===== config.mk =====
export PLATFORM = asap7
export DESIGN_NAME = regfile_port_arbiter_flat
export DESIGN_NICKNAME = d
export VERILOG_FILES = /design/src/rtl/regfile_port_arbiter_if.sv /design/src/rtl/regfile_port_arbiter.sv /design/src/flat_wrapper.sv
export SDC_FILE = /design/constraint.sdc
export NUM_CORES = 1
export LEC_CHECK = 0
export BUFFER_PORTS_ARGS = -buffer_cell BUFx4_ASAP7_75t_R
export CORE_MARGIN = 1
export CORE_UTILIZATION = 35
export CORNER = TC
export DETAILED_ROUTE_END_ITERATION = 10
export PLACE_DENSITY = 0.86
export SLEW_MARGIN = 20
export SYNTH_ARGS = -nofsm -noshare
export SYNTH_HDL_FRONTEND = slang
export SYNTH_SLANG_ARGS = --single-unit

===== constraint.sdc =====
# times in ps, capacitances in fF
create_clock -name clock -period 400 [get_ports clock]
set_input_delay 120 -clock clock [delete_from_list [all_inputs] [get_ports clock]]
set_output_delay 120 -clock clock [all_outputs]
set_load 1 [all_outputs]

===== src/rtl/regfile_port_arbiter_if.sv =====
// -----------------------------------------------------------------------------
// regfile_port_arbiter_if
// Bundles every non-clock signal of the register-file port arbiter.
//   processor side : p_we, p_wreg, p_ra, p_rb, p_wdata, p_stall
//   test side      : t_req, t_we, t_wreg, t_ra, t_rb, t_wdata, t_gnt
//   regfile side   : r_we, r_wreg, r_ra, r_rb, r_wdata
//   dump control   : dump_start, dump_busy, dump_valid, dump_idx
// modport master : the environment (processor, test port, regfile, dump client)
// modport slave  : the arbiter itself
// -----------------------------------------------------------------------------
interface regfile_port_arbiter_if;
  logic        p_we;
  logic [4:0]  p_wreg;
  logic [4:0]  p_ra;
  logic [4:0]  p_rb;
  logic [31:0] p_wdata;

  logic        t_req;
  logic        t_we;
  logic [4:0]  t_wreg;
  logic [4:0]  t_ra;
  logic [4:0]  t_rb;
  logic [31:0] t_wdata;

  logic        t_gnt;
  logic        p_stall;

  logic        r_we;
  logic [4:0]  r_wreg;
  logic [4:0]  r_ra;
  logic [4:0]  r_rb;
  logic [31:0] r_wdata;

  logic        dump_start;
  logic        dump_busy;
  logic        dump_valid;
  logic [4:0]  dump_idx;

  modport master (
    output p_we, p_wreg, p_ra, p_rb, p_wdata,
    output t_req, t_we, t_wreg, t_ra, t_rb, t_wdata,
    output dump_start,
    input  t_gnt, p_stall,
    input  r_we, r_wreg, r_ra, r_rb, r_wdata,
    input  dump_busy, dump_valid, dump_idx
  );

  modport slave (
    input  p_we, p_wreg, p_ra, p_rb, p_wdata,
    input  t_req, t_we, t_wreg, t_ra, t_rb, t_wdata,
    input  dump_start,
    output t_gnt, p_stall,
    output r_we, r_wreg, r_ra, r_rb, r_wdata,
    output dump_busy, dump_valid, dump_idx
  );
endinterface


===== src/rtl/regfile_port_arbiter.sv =====
// -----------------------------------------------------------------------------
// regfile_port_arbiter
// Shares one register-file port between the processor and a test requester,
// with an optional full-register dump sequencer.
//   clock : single clock, all state changes on its rising edge
//   reset : synchronous, active-high
//   bus   : regfile_port_arbiter_if.slave (processor/test requests in,
//           selected request to the regfile out, grant/stall/dump status out)
// Parameter HOLD_MAX: consecutive test-owned cycles before one forced
// processor cycle.
// Optional feature: define REGFILE_DUMP_EN to build the dump sequencer. Without
// it dump_start is ignored and dump_busy/dump_valid/dump_idx are tied to 0.
// -----------------------------------------------------------------------------
module regfile_port_arbiter #(
  parameter int HOLD_MAX = 8
) (
  input  logic                 clock,
  input  logic                 reset,
  regfile_port_arbiter_if.slave bus
);

  // Hold counter only needs to reach HOLD_MAX-1 (the last TEST cycle).
  localparam int CNT_W = (HOLD_MAX < 2) ? 1 : $clog2(HOLD_MAX);
  localparam logic [CNT_W-1:0] HOLD_LAST = CNT_W'(HOLD_MAX - 1);

  typedef enum logic [1:0] {
    ST_PROC  = 2'd0,
    ST_TEST  = 2'd1,
    ST_FORCE = 2'd2,
    ST_DUMP  = 2'd3
  } state_t;

  state_t           state_r;
  state_t           state_s;
  logic [CNT_W-1:0] hold_cnt_r;
  logic [CNT_W-1:0] hold_cnt_s;
  logic             pending_r;
  logic             pending_s;
  logic             dump_start_s;
  logic [3:0]       dump_cnt_r;
  logic             t_gnt_r;
  logic             p_stall_r;

  logic             sel_we_s;
  logic [4:0]       sel_wreg_s;
  logic [4:0]       sel_ra_s;
  logic [4:0]       sel_rb_s;
  logic [31:0]      sel_wdata_s;

`ifdef REGFILE_DUMP_EN
  logic [3:0]       dump_cnt_s;
  logic             dump_busy_r;
  logic [4:0]       dump_idx_r;

  assign dump_start_s = bus.dump_start;
`else
  logic             unused_dump_start_s;

  assign unused_dump_start_s = bus.dump_start;
  assign dump_start_s        = 1'b0;
  assign dump_cnt_r          = 4'd0;
`endif

  // Next-state logic: ownership arbitration, hold counting, dump pending flag.
  always_comb begin
    state_s    = state_r;
    hold_cnt_s = {CNT_W{1'b0}};
    pending_s  = pending_r;
    case (state_r)
      ST_PROC: begin
`ifdef REGFILE_DUMP_EN
        if (dump_start_s || pending_r) begin
          state_s   = ST_DUMP;
          pending_s = 1'b0;
        end else if (bus.t_req) begin
          state_s = ST_TEST;
        end else begin
          state_s = ST_PROC;
        end
`else
        if (bus.t_req) begin
          state_s = ST_TEST;
        end else begin
          state_s = ST_PROC;
        end
`endif
      end
      ST_TEST: begin
        // A dump requested while the test side owns the port waits for PROC.
        pending_s = pending_r | dump_start_s;
        if (!bus.t_req) begin
          state_s = ST_PROC;
        end else if (hold_cnt_r == HOLD_LAST) begin
          state_s = ST_FORCE;
        end else begin
          state_s    = ST_TEST;
          hold_cnt_s = hold_cnt_r + CNT_W'(1);
        end
      end
      ST_FORCE: begin
        // The forced processor cycle re-arbitrates like PROC so a still-held
        // t_req loses only this one cycle; a pending dump goes via PROC.
        pending_s = pending_r | dump_start_s;
        if (pending_s) begin
          state_s = ST_PROC;
        end else if (bus.t_req) begin
          state_s = ST_TEST;
        end else begin
          state_s = ST_PROC;
        end
      end
      ST_DUMP: begin
`ifdef REGFILE_DUMP_EN
        // dump_start is deliberately not sampled here: no queued second dump.
        if (dump_cnt_r == 4'd15) begin
          if (bus.t_req) begin
            state_s = ST_TEST;
          end else begin
            state_s = ST_PROC;
          end
        end else begin
          state_s = ST_DUMP;
        end
`else
        state_s = ST_PROC;
`endif
      end
      default: begin
        state_s = ST_PROC;
      end
    endcase
  end

  // State register, hold counter, pending flag and registered grant/stall.
  always_ff @(posedge clock) begin
    if (reset) begin
      state_r    <= ST_PROC;
      hold_cnt_r <= {CNT_W{1'b0}};
      pending_r  <= 1'b0;
      t_gnt_r    <= 1'b0;
      p_stall_r  <= 1'b0;
    end else begin
      state_r    <= state_s;
      hold_cnt_r <= hold_cnt_s;
      pending_r  <= pending_s;
      t_gnt_r    <= (state_s == ST_TEST);
      p_stall_r  <= (state_s == ST_TEST) || (state_s == ST_DUMP);
    end
  end

`ifdef REGFILE_DUMP_EN
  // Dump pair counter: restarts at 0 on every DUMP entry.
  always_comb begin
    dump_cnt_s = 4'd0;
    if ((state_r == ST_DUMP) && (state_s == ST_DUMP)) begin
      dump_cnt_s = dump_cnt_r + 4'd1;
    end else begin
      dump_cnt_s = 4'd0;
    end
  end

  // Dump counter and registered dump status.
  always_ff @(posedge clock) begin
    if (reset) begin
      dump_cnt_r  <= 4'd0;
      dump_busy_r <= 1'b0;
      dump_idx_r  <= 5'd0;
    end else begin
      dump_cnt_r  <= dump_cnt_s;
      dump_busy_r <= (state_s == ST_DUMP);
      dump_idx_r  <= (state_s == ST_DUMP) ? {dump_cnt_s, 1'b0} : 5'd0;
    end
  end

  assign bus.dump_busy  = dump_busy_r;
  assign bus.dump_valid = dump_busy_r;
  assign bus.dump_idx   = dump_idx_r;
`else
  assign bus.dump_busy  = 1'b0;
  assign bus.dump_valid = 1'b0;
  assign bus.dump_idx   = 5'd0;
`endif

  // Regfile request mux, selected by the registered state only.
  always_comb begin
    sel_we_s    = bus.p_we;
    sel_wreg_s  = bus.p_wreg;
    sel_ra_s    = bus.p_ra;
    sel_rb_s    = bus.p_rb;
    sel_wdata_s = bus.p_wdata;
    case (state_r)
      ST_PROC, ST_FORCE: begin
        sel_we_s    = bus.p_we;
        sel_wreg_s  = bus.p_wreg;
        sel_ra_s    = bus.p_ra;
        sel_rb_s    = bus.p_rb;
        sel_wdata_s = bus.p_wdata;
      end
      ST_TEST: begin
        sel_we_s    = bus.t_we;
        sel_wreg_s  = bus.t_wreg;
        sel_ra_s    = bus.t_ra;
        sel_rb_s    = bus.t_rb;
        sel_wdata_s = bus.t_wdata;
      end
      ST_DUMP: begin
        sel_we_s    = 1'b0;
        sel_wreg_s  = 5'd0;
        sel_ra_s    = {dump_cnt_r, 1'b0};
        sel_rb_s    = {dump_cnt_r, 1'b1};
        sel_wdata_s = 32'd0;
      end
      default: begin
        sel_we_s    = 1'b0;
        sel_wreg_s  = 5'd0;
        sel_ra_s    = 5'd0;
        sel_rb_s    = 5'd0;
        sel_wdata_s = 32'd0;
      end
    endcase
  end

  // Register 0 is never written, and nothing is written during reset.
  assign bus.r_we    = sel_we_s && (sel_wreg_s != 5'd0) && !reset;
  assign bus.r_wreg  = sel_wreg_s;
  assign bus.r_ra    = sel_ra_s;
  assign bus.r_rb    = sel_rb_s;
  assign bus.r_wdata = sel_wdata_s;
  assign bus.t_gnt   = t_gnt_r;
  assign bus.p_stall = p_stall_r;

endmodule


===== src/flat_wrapper.sv =====
// flat-port wrapper written by rule: the top's interface ports become plain ports
module regfile_port_arbiter_flat 
#(
  parameter int HOLD_MAX = 8
)
  (clock, reset, bus_p_we, bus_p_wreg, bus_p_ra, bus_p_rb, bus_p_wdata, bus_t_req, bus_t_we, bus_t_wreg, bus_t_ra, bus_t_rb, bus_t_wdata, bus_dump_start, bus_t_gnt, bus_p_stall, bus_r_we, bus_r_wreg, bus_r_ra, bus_r_rb, bus_r_wdata, bus_dump_busy, bus_dump_valid, bus_dump_idx);
  regfile_port_arbiter_if bus_i ();
  input  logic clock;
  input  logic reset;
  input wire logic [$bits(bus_i.p_we)-1:0] bus_p_we;
  input wire logic [$bits(bus_i.p_wreg)-1:0] bus_p_wreg;
  input wire logic [$bits(bus_i.p_ra)-1:0] bus_p_ra;
  input wire logic [$bits(bus_i.p_rb)-1:0] bus_p_rb;
  input wire logic [$bits(bus_i.p_wdata)-1:0] bus_p_wdata;
  input wire logic [$bits(bus_i.t_req)-1:0] bus_t_req;
  input wire logic [$bits(bus_i.t_we)-1:0] bus_t_we;
  input wire logic [$bits(bus_i.t_wreg)-1:0] bus_t_wreg;
  input wire logic [$bits(bus_i.t_ra)-1:0] bus_t_ra;
  input wire logic [$bits(bus_i.t_rb)-1:0] bus_t_rb;
  input wire logic [$bits(bus_i.t_wdata)-1:0] bus_t_wdata;
  input wire logic [$bits(bus_i.dump_start)-1:0] bus_dump_start;
  output wire logic [$bits(bus_i.t_gnt)-1:0] bus_t_gnt;
  output wire logic [$bits(bus_i.p_stall)-1:0] bus_p_stall;
  output wire logic [$bits(bus_i.r_we)-1:0] bus_r_we;
  output wire logic [$bits(bus_i.r_wreg)-1:0] bus_r_wreg;
  output wire logic [$bits(bus_i.r_ra)-1:0] bus_r_ra;
  output wire logic [$bits(bus_i.r_rb)-1:0] bus_r_rb;
  output wire logic [$bits(bus_i.r_wdata)-1:0] bus_r_wdata;
  output wire logic [$bits(bus_i.dump_busy)-1:0] bus_dump_busy;
  output wire logic [$bits(bus_i.dump_valid)-1:0] bus_dump_valid;
  output wire logic [$bits(bus_i.dump_idx)-1:0] bus_dump_idx;
  assign bus_i.p_we = bus_p_we;
  assign bus_i.p_wreg = bus_p_wreg;
  assign bus_i.p_ra = bus_p_ra;
  assign bus_i.p_rb = bus_p_rb;
  assign bus_i.p_wdata = bus_p_wdata;
  assign bus_i.t_req = bus_t_req;
  assign bus_i.t_we = bus_t_we;
  assign bus_i.t_wreg = bus_t_wreg;
  assign bus_i.t_ra = bus_t_ra;
  assign bus_i.t_rb = bus_t_rb;
  assign bus_i.t_wdata = bus_t_wdata;
  assign bus_i.dump_start = bus_dump_start;
  assign bus_t_gnt = bus_i.t_gnt;
  assign bus_p_stall = bus_i.p_stall;
  assign bus_r_we = bus_i.r_we;
  assign bus_r_wreg = bus_i.r_wreg;
  assign bus_r_ra = bus_i.r_ra;
  assign bus_r_rb = bus_i.r_rb;
  assign bus_r_wdata = bus_i.r_wdata;
  assign bus_dump_busy = bus_i.dump_busy;
  assign bus_dump_valid = bus_i.dump_valid;
  assign bus_dump_idx = bus_i.dump_idx;
  regfile_port_arbiter #(.HOLD_MAX(HOLD_MAX)) u_core (.clock(clock), .reset(reset), .bus(bus_i));
endmodule

==> impl_metrics.json, run 1 <==
{
  "p_per_area_nw_per_um2": 3550,
  "finalCriticalPeriod_ps": 391,
  "cts_buffers": 3,
  "cts_tree": "built",
  "initial_utilization_pct": 37.0,
  "status": "finished, final reports clean",
  "cts_root_buf": "BUFx2",
  "hold_class": "reg -> reg",
  "dp_slack_ps": 2.01,
  "avgSynthCellArea_sq_um": 0.0935,
  "slowest_delay_ps": 48,
  "wl_m3_microns": 251,
  "cts_max_level": 1,
  "fmax_mhz": 2560,
  "final_common_cell": "BUFx4",
  "drv_slew": 0,
  "setup_viol": 0,
  "tightest_slew_ps": 92.9,
  "io_pins": 157,
  "die_h_microns": 8.24,
  "syn_to_final_growth_pct": 117,
  "p_comb_share_pct": 70.0,
  "seq_area_sq_um": 1.46,
  "insertion_delay_ps": 36,
  "viasPerCell": 6.04,
  "crit_type": "in -> out",
  "critPathLaunchType": "primary input",
  "required_ps": 280,
  "fin_nets": 388,
  "crit_arrival_ps": 271,
  "power.net_switching_mw": 0.0267,
  "path_clk_slew_ps": 12,
  "tns_ps": 0,
  "drt-m2-wl_microns": 186,
  "synth-seq-cells": 5,
  "grt-ovfl-total": 0,
  "dr.pass1.iters": 3,
  "yosys-top-cells-area": "AO21x1 (29%), AND3x1 (28%), DFFHQNx1 (11%)",
  "finalWorstSetupSlack_ps": 8.93,
  "grt_pass1_wl_microns": 896,
  "ctsHoldBuffers": 0,
  "syn_area_sq_um": 13.6,
  "critPathMaxFanout": 2,
  "wl_per_cell_microns": 1.80,
  "num_antenna_cells": 0,
  "endpoint_kind": "output pin",
  "gp_congestion": 0.542,
  "ant_nets": 0,
  "detailed_place_hpwl_microns": 500,
  "drv_cap": 0,
  "final_util_pct": 80.2,
  "skew_ps": 1.61,
  "syn_inst": 146,
  "std_cell_rows": 22,
  "seq_area_frac_synth_pct": 10.7,
  "yosysTopAreaCellShare_pct": 28.8,
  "instances_no_fill": 331,
  "seq_power_share_pct": 14.7,
  "cts.sinks": 5,
  "slowest_stage": "OR5x1",
  "rsz0062_at_grt": "no",
  "route.m4.wl_microns": 75,
  "path_buf_inv": 2,
  "io_buffers": 148,
  "clock_path_buffers": 2,
  "place_inst": 325,
  "fill_cells": 224,
  "grt_usage_pct": 10.5,
  "min_period_over_period_pct": 97.8,
  "grt_pass1_vias": 1853,
  "die_x_microns": 8.24,
  "ir_worst_vdd_uv": 1210,
  "first_iter_violations": 26,
  "leakagePower_nw": 29.6,
  "ys_types": 19,
  "swShare_pct": 25.4,
  "power.share.clock_pct": 15.2,
  "final_hold_viol_count": 0,
  "route.detailed.drc": 0,
  "yosysTopAreaCell": "AO21x1",
  "dieArea_sq_um": 68.0,
  "vias": 1999,
  "synth_warnings": 1,
  "grt_start_max_net_pins": 46,
  "topRoutingLayerUsed": "M5",
  "p_int_mw": 0.0784,
  "drive_gt1_share_pct": 62.0,
  "cp_top_family": "simple AND/OR/NAND/NOR gates",
  "final_cell_mix": "BUFx4 (147), AO21x1 (45), AND3x1 (44)",
  "cp_cell_sequence": "BUFx4, AND2x4, AO21x2, OR5x1, AND3x2, BUFx4f",
  "totalWireLength_microns": 595,
  "slew_headroom_pct": 71.0,
  "core_area_sq_um": 36.9,
  "power_mw": 0.105,
  "multi_input_area_sq_um": 10.3
}
[stage by stage]
stage,cell area [sq um],hold WS (ps)
2_1_floorplan,13.9,63.7
3_3_place_gp,29.0,64.8
3_5_place_dp,29.0,65.6
4_1_cts,29.3,65.6
5_1_grt,29.6,67.3
6_report,29.6,65.2
[worst min-delay path, delay by kind of cell (launching register included)]
| kind | cells | cell delay [ps] |
|---|---|---|
| AO/OA/AOI/OAI | 1 | 9 |
| flip-flops | 1 | 52 |
| AND/OR/NAND/NOR | 1 | 16 |
[power groups by stage]
stage                     Clock, mW  Sequential (mW)  Combinational, mW
after floorplan                   0           0.0159             0.0269
after global placement            0           0.0158             0.0727
after detailed placement          0           0.0158             0.0732
after CTS                    0.0163           0.0155             0.0733
after global routing         0.0172           0.0155             0.0765
final                        0.0160           0.0155             0.0736
[sequential cells by signal, indices dropped and copies added (netlist names)]
| name | cells |
|---|---|
| u_core.bus.p_stall | 1 |
| u_core.state_r | 1 |
| u_core.hold_cnt_r | 3 |
[Yosys cell counts]
| cell | instances |
|---|---|
| AO21x2 | 3 |
| BUFx2 | 19 |
| DFFHQNx1 | 5 |
| OAI21x1 | 1 |
| AND3x2 | 1 |
| AO21x1 | 45 |
| INVx2 | 1 |
| AND4x1 | 1 |
| XOR2x2 | 1 |
| BUFx3 | 3 |
| OR3x1 | 2 |
| AND2x4 | 1 |
| OA21x2 | 1 |
| TIELOx1 | 1 |
| AND3x1 | 44 |
| INVx1 | 3 |
| AND2x2 | 12 |
| BUFx6f | 1 |
| OR5x1 | 1 |
[per-layer routing]
layer / vias up / GRT usage [%]
M1: 786 / -
M2: 925 / 20.5
M3: 191 / 19.0
M4: 97 / 5.16
M5: 0 / 7.47
M6: 0 / 0
M7: - / 0
[path summary, 6_finish.rpt]
kind,startpoint,to,slack (ps),cells after the start
setup / recovery,bus_t_wreg[2],bus_r_we,9,6
hold / removal,u_core.hold_cnt_r[2],u_core.hold_cnt_r[2],65,2
setup reg to reg,u_core.state_r[1],u_core.hold_cnt_r[2],188,3
hold reg to reg,u_core.hold_cnt_r[2],u_core.hold_cnt_r[2],65,2
[cells by family (layout without fill, tap and decap cells)]
family	after synthesis	in the layout	share of synthesized area, %
flip-flops	5	5	10.7
AND/OR/NAND/NOR	62	62	40.6
XOR/XNOR	1	1	1.18
other	1	7	0.321
buffers and inverters	27	162	14.5
AO/OA/AOI/OAI	50	50	32.7
[timing repair]
action,4_1_cts,5_1_grt
gates resized for setup,0,6
endpoints found under the setup margin,0,2
setup buffers,0,1
[layout make-up]
type,instances,share of cell area [%]
timing repair buffer,154,53.3
tap,44,4.33
sequential,5,4.93
clock buffer,4,0.985
multi-input combinational,113,34.7
inverter,4,0.690
tie,7,1.03
Power figures use the tool's default switching activity.
==> run 2, diff against run 1 <==
- REMOVE_ABC_BUFFERS: not set -> 1
==> run 2 against run 1 <==
Register-to-register slack got worse by 18 ps; highest routed layer unchanged; worst setup slack got worse by 4.7 ps; clock skew rose by 0.45 ps; fmax fell by 1.2%; critical path depth did not move.
==> impl_metrics.json, run 2 (same netlist as run 1, synthesis figures left out) <==
{
  "status": "finished, final reports clean",
  "leakagePower_nw": 29.2,
  "wl_per_cell_microns": 1.80,
  "place_inst": 325,
  "postPlaceCellArea_sq_um": 29.0,
  "detailed_place_hpwl_microns": 511,
  "route.detailed.drc": 0,
  "cts_buffers": 3,
  "cp_top_family": "simple AND/OR/NAND/NOR gates",
  "crit_type": "in -> out",
  "cp_common_cell": "BUFx4",
  "path_buf_inv": 2,
  "largest_register_ffs": 3,
  "vias": 1994,
  "cp_cell_sequence": "BUFx4, AND2x2, AO21x1, OR5x1, AND3x2, BUFx4",
  "drv_cap": 0,
  "gp_congestion": 0.535,
  "min_period_over_period_pct": 98.9,
  "ir_worst_vdd_uv": 1210,
  "io_buffers": 148,
  "grt_pass1_wl_microns": 917,
  "die_x_microns": 8.24,
  "fin_nets": 386,
  "drv_slew": 0,
  "syn_to_final_growth_pct": 115,
  "hp-start": "u_core.hold_cnt_r[2]",
  "path_clk_slew_ps": 13,
  "p_comb_share_pct": 69.9,
  "p_per_area_nw_per_um2": 3560,
  "first_iter_violations": 59,
  "final_common_cell": "BUFx4",
  "core_area_sq_um": 36.9,
  "rr_endpoint": "u_core.hold_cnt_r[2]",
  "fmax_mhz": 2530,
  "power.net_switching_mw": 0.0266,
  "finalCriticalPeriod_ps": 396,
  "endpoint_kind": "output pin",
  "critPathMaxFanout": 2,
  "final_hold_viol_count": 0,
  "hold-path-endpoint": "u_core.hold_cnt_r[2]",
  "fin_area_sq_um": 29.3,
  "skew_ps": 2.06,
  "totalWireLength_microns": 593,
  "grt_pass1_vias": 2035,
  "setup_viol": 0,
  "io_pins": 157,
  "r2r_slack_ps": 170,
  "viasPerCell": 6.06,
  "dr.pass1.iters": 2,
  "grt_usage_pct": 10.6,
  "die_h_microns": 8.24,
  "grt_start_max_net_pins": 40,
  "required_ps": 280,
  "ant_nets": 0,
  "critPathLaunchType": "primary input",
  "power.share.clock_pct": 15.3,
  "cts.sinks": 5,
  "min_path_cells": 2,
  "cts_max_level": 1,
  "dieArea_sq_um": 68.0,
  "instances_no_fill": 329,
  "power_mw": 0.104,
  "insertion_delay_ps": 36,
  "p_int_mw": 0.0777,
  "tightest_slew_ps": 87.1,
  "std_cell_rows": 22,
  "grt-ovfl-total": 0,
  "slowest_stage": "OR5x1",
  "seq_power_share_pct": 14.8,
  "final_cell_mix": "BUFx4 (148), AO21x1 (45), AND3x1 (44)",
  "cts_tree": "built",
  "cts_root_buf": "BUFx2",
  "clock_path_buffers": 2,
  "hold_class": "reg -> reg",
  "regMostFlops": "u_core.hold_cnt_r",
  "r2r_start": "u_core.bus.p_stall",
  "cp.depth": 6,
  "post_cts.repair.setup_buffers": 0,
  "crit_arrival_ps": 276,
  "initial_utilization_pct": 37.0,
  "slew_headroom_pct": 72.8,
  "drive_gt1_share_pct": 61.8,
  "slowest_delay_ps": 46,
  "swShare_pct": 25.5,
  "num_antenna_cells": 0,
  "r2r_cells": 4
}
==> run 2: cell count changes in the layout (fill, tap and decap cells not counted), sizes merged <==
cell  delta
BUF      -2
==> run 2: worst max-delay path by stage <==
stage,start,end,slack (ps)
final,bus_p_wreg[1],bus_r_we,4
after global routing,u_core.state_r[1],bus_r_we,-0.1
after CTS,u_core.bus.p_stall,bus_r_we,4
after detailed placement,bus_p_wreg[4],bus_r_we,4
after global placement,bus_p_wreg[1],bus_r_we,4
after floorplan,u_core.bus.p_stall,bus_r_we,-132
==> run 2: cell type report <==
| type | count | area [sq um] |
|---|---|---|
| Tap cell | 44 | 1.28 |
| Clock buffer | 4 | 0.292 |
| Inverter | 4 | 0.190 |
| Sequential cell | 5 | 1.46 |
| Timing Repair Buffer | 152 | 15.6 |
| Fill cell | 213 | 7.60 |
| Multi-Input combinational cell | 113 | 10.2 |
| Tie cell | 7 | 0.306 |
==> run 2: worst min-delay path: stages, from the launching register on <==
cell and delay [ps]:
DFFHQNx1 54, OAI21x1 10, AND3x1 17
==> run 2: power by group through the flow <==
| stage | Sequential [mW] | Clock [mW] | Combinational [mW] |
|---|---|---|---|
| after floorplan | 0.0174 | 0 | 0.0226 |
| after global placement | 0.0158 | 0 | 0.0727 |
| after detailed placement | 0.0158 | 0 | 0.0731 |
| after CTS | 0.0154 | 0.0162 | 0.0733 |
| after global routing | 0.0154 | 0.0168 | 0.0756 |
| final | 0.0154 | 0.0160 | 0.0729 |
==> run 2: metrics by stage <==
| stage | setup slack [ps] | TNS (ps) | util [%] | hold slack (ps) |
|---|---|---|---|---|
| detailed placement | 4.41 | 0 | 78.5 | 65.8 |
| global placement | 4.44 | 0 | 78.5 | 66.0 |
| global route | -0.143 | -0.143 | 79.4 | 69.9 |
| floorplan | -132 | -3446 | - | 63.7 |
| CTS | 3.78 | 0 | 79.3 | 67.3 |
| finish | 4.25 | 0 | 79.4 | 67.4 |
==> run 2: routing by layer <==
layer  routed length [microns]  global-route usage [%]  part of all wire [%]  up-vias
M1                           -                       -                     -      782
M2                         150                    16.8                    25      891
M3                         240                    18.1                    40      220
M4                         107                    9.64                    18      101
M5                          95                    8.89                    16        0
M6                           0                       0                     0        0
M7                           0                       0                     0        -
==> run 2: timing repair <==
action,4_1_cts,5_1_grt
hold buffers,0,0
resized for setup,0,1
hold endpoints to repair,0,0
setup endpoints to repair,0,1
==> run 3, diff against run 2 <==
- CORE_UTILIZATION: 35 -> 32
- PLACE_DENSITY: 0.86 -> 0.8
- RECOVER_POWER: not set -> 25
- clock period: 400 -> 415 ps (I/O delays scaled with it)
==> run 3 against run 2 <==
Critical path depth unchanged; first-iteration DRC count decreased by 54%; non-clock buffer count is 1 higher; core utilization fell by 6.4 points; clock skew down 0.75 ps; worst hold slack got worse by 1.1 ps; cell count is 0.91% higher; global-route usage barely moved; total power down 3.4%; clock-buffer cell count is the same; register-to-register slack better by 10 ps; highest routed layer unchanged.
==> impl_metrics.json, run 3 (same netlist as run 1, synthesis figures left out) <==
{
  "final_common_cell": "BUFx4",
  "cts_root_buf": "BUFx2",
  "ant_nets": 0,
  "drive_gt1_share_pct": 62.2,
  "grt_pass1_wl_microns": 951,
  "cts.sinks": 5,
  "seq_power_share_pct": 15.1,
  "r2r_start": "u_core.state_r[1]",
  "syn_to_final_growth_pct": 115,
  "regMostFlops": "u_core.hold_cnt_r",
  "cp_common_cell": "BUFx4",
  "critPathMaxFanout": 2,
  "grt_pass1_vias": 1930,
  "grt_start_max_net_pins": 45,
  "dr.pass1.iters": 3,
  "p_int_mw": 0.0751,
  "fmax_mhz": 2460,
  "grt_usage_pct": 10.6,
  "slowest_stage": "OR5x1",
  "whs_ps": 66.2,
  "largest_register_ffs": 3,
  "io_pins": 157,
  "endpoint_kind": "output pin",
  "totalWireLength_microns": 633,
  "ir_worst_vdd_uv": 1380,
  "die_x_microns": 8.53,
  "io_buffers": 148,
  "post_cts.repair.setup_buffers": 0,
  "final_hold_viol_count": 0,
  "clock_path_buffers": 2,
  "core_area_sq_um": 40.2,
  "swShare_pct": 25.5,
  "power.share.clock_pct": 15.3,
  "insertion_delay_ps": 35,
  "r2r_slack_ps": 180,
  "min_path_cells": 2,
  "crit_arrival_ps": 281,
  "die_h_microns": 8.53,
  "skew_ps": 1.31,
  "final_util_pct": 73.0,
  "detailed_place_hpwl_microns": 550,
  "setup_viol": 0,
  "std_cell_rows": 23,
  "tightest_slew_ps": 91.6,
  "leakagePower_nw": 29.2,
  "slowest_delay_ps": 47,
  "cp_cell_sequence": "BUFx4, AND2x2, AO21x1, OR5x1, AND3x2, BUFx4",
  "hold_class": "reg -> reg",
  "finalCriticalPeriod_ps": 406,
  "critPathLaunchType": "primary input",
  "hp-start": "u_core.hold_cnt_r[2]",
  "crit_type": "in -> out",
  "fin_nets": 387,
  "p_comb_share_pct": 69.6,
  "hold-path-endpoint": "u_core.hold_cnt_r[2]",
  "slew_headroom_pct": 71.4,
  "initial_utilization_pct": 33.9,
  "min_period_over_period_pct": 97.8,
  "drv_cap": 0,
  "cp_top_family": "simple AND/OR/NAND/NOR gates",
  "status": "finished, final reports clean",
  "vias": 1976,
  "r2r_cells": 3,
  "cts_buffers": 3,
  "num_antenna_cells": 0,
  "power.net_switching_mw": 0.0257,
  "final_cell_mix": "BUFx4 (148), AO21x1 (45), AND3x1 (44)",
  "viasPerCell": 5.95,
  "required_ps": 291,
  "first_iter_violations": 27,
  "drv_slew": 0,
  "rsz0062_at_grt": "no",
  "rr_endpoint": "u_core.hold_cnt_r[2]",
  "path_clk_slew_ps": 12,
  "grt-ovfl-total": 0,
  "path_buf_inv": 2,
  "route.detailed.drc": 0,
  "cts_max_level": 1,
  "gp_congestion": 0.542,
  "wl_per_cell_microns": 1.91,
  "p_per_area_nw_per_um2": 3430,
  "cts_tree": "built",
  "dieArea_sq_um": 72.8
}
run 3: power groups by stage:
stage                     registers (mW)  clock network (mW)  logic, mW
after CTS                         0.0152              0.0156     0.0705
after detailed placement          0.0156                   0     0.0704
after global routing              0.0153              0.0166     0.0726
after floorplan                   0.0168                   0     0.0218
final                             0.0153              0.0154     0.0701
after global placement            0.0156                   0     0.0701
run 3: how the worst max path moves through the flow:
stage	start	endpoint	slack [ps]	cells past startpoint
after floorplan	u_core.bus.p_stall	bus_r_we	-122	4
after global placement	bus_p_wreg[4]	bus_r_we	9	6
after detailed placement	bus_p_wreg[4]	bus_r_we	8	6
after CTS	u_core.state_r[1]	bus_r_rb[0]	7	5
after global routing	u_core.state_r[1]	bus_r_rb[0]	4	5
final	bus_p_wreg[4]	bus_r_we	9	6
run 3: worst register-to-register path: stages (launching register included):
cell      delay (ps)
DFFHQNx1          88
BUFx4f            58
AND4x1            49
AND3x1            28
run 3: layout make-up:
| type | instances | area [sq um] |
|---|---|---|
| Fill cell | 272 | 10.8 |
| Timing Repair Buffer | 153 | 15.6 |
| Tie cell | 7 | 0.306 |
| Tap cell | 46 | 1.34 |
| Inverter | 4 | 0.190 |
| Multi-Input combinational cell | 113 | 10.2 |
| Sequential cell | 5 | 1.47 |
| Clock buffer | 4 | 0.292 |
run 3: repair_timing:
item | in CTS | in global routing
endpoints found under the setup margin | 0 | 27
hold buffers | 0 | 0
gates resized for setup | 0 | 3
run 3: stage by stage:
stage	TNS (ps)	setup slack [ps]	power, mW	area (sq um)	instances
floorplan	-2921	-122	0.0386	12.1	129
global placement	0	9.33	0.0856	29.1	328
detailed placement	0	8.50	0.0860	29.1	328
CTS	0	7.00	0.101	29.3	332
global route	0	3.55	0.104	29.4	332
finish	0	9.15	0.101	29.4	332
run 3: routing by layer:
metal	GRT usage, %	vias to the layer above	routed length, microns
M1	-	784	-
M2	19.1	918	194
M3	19.1	193	256
M4	6.09	81	98
M5	8.49	0	85
M6	0	0	0
M7	0	-	0
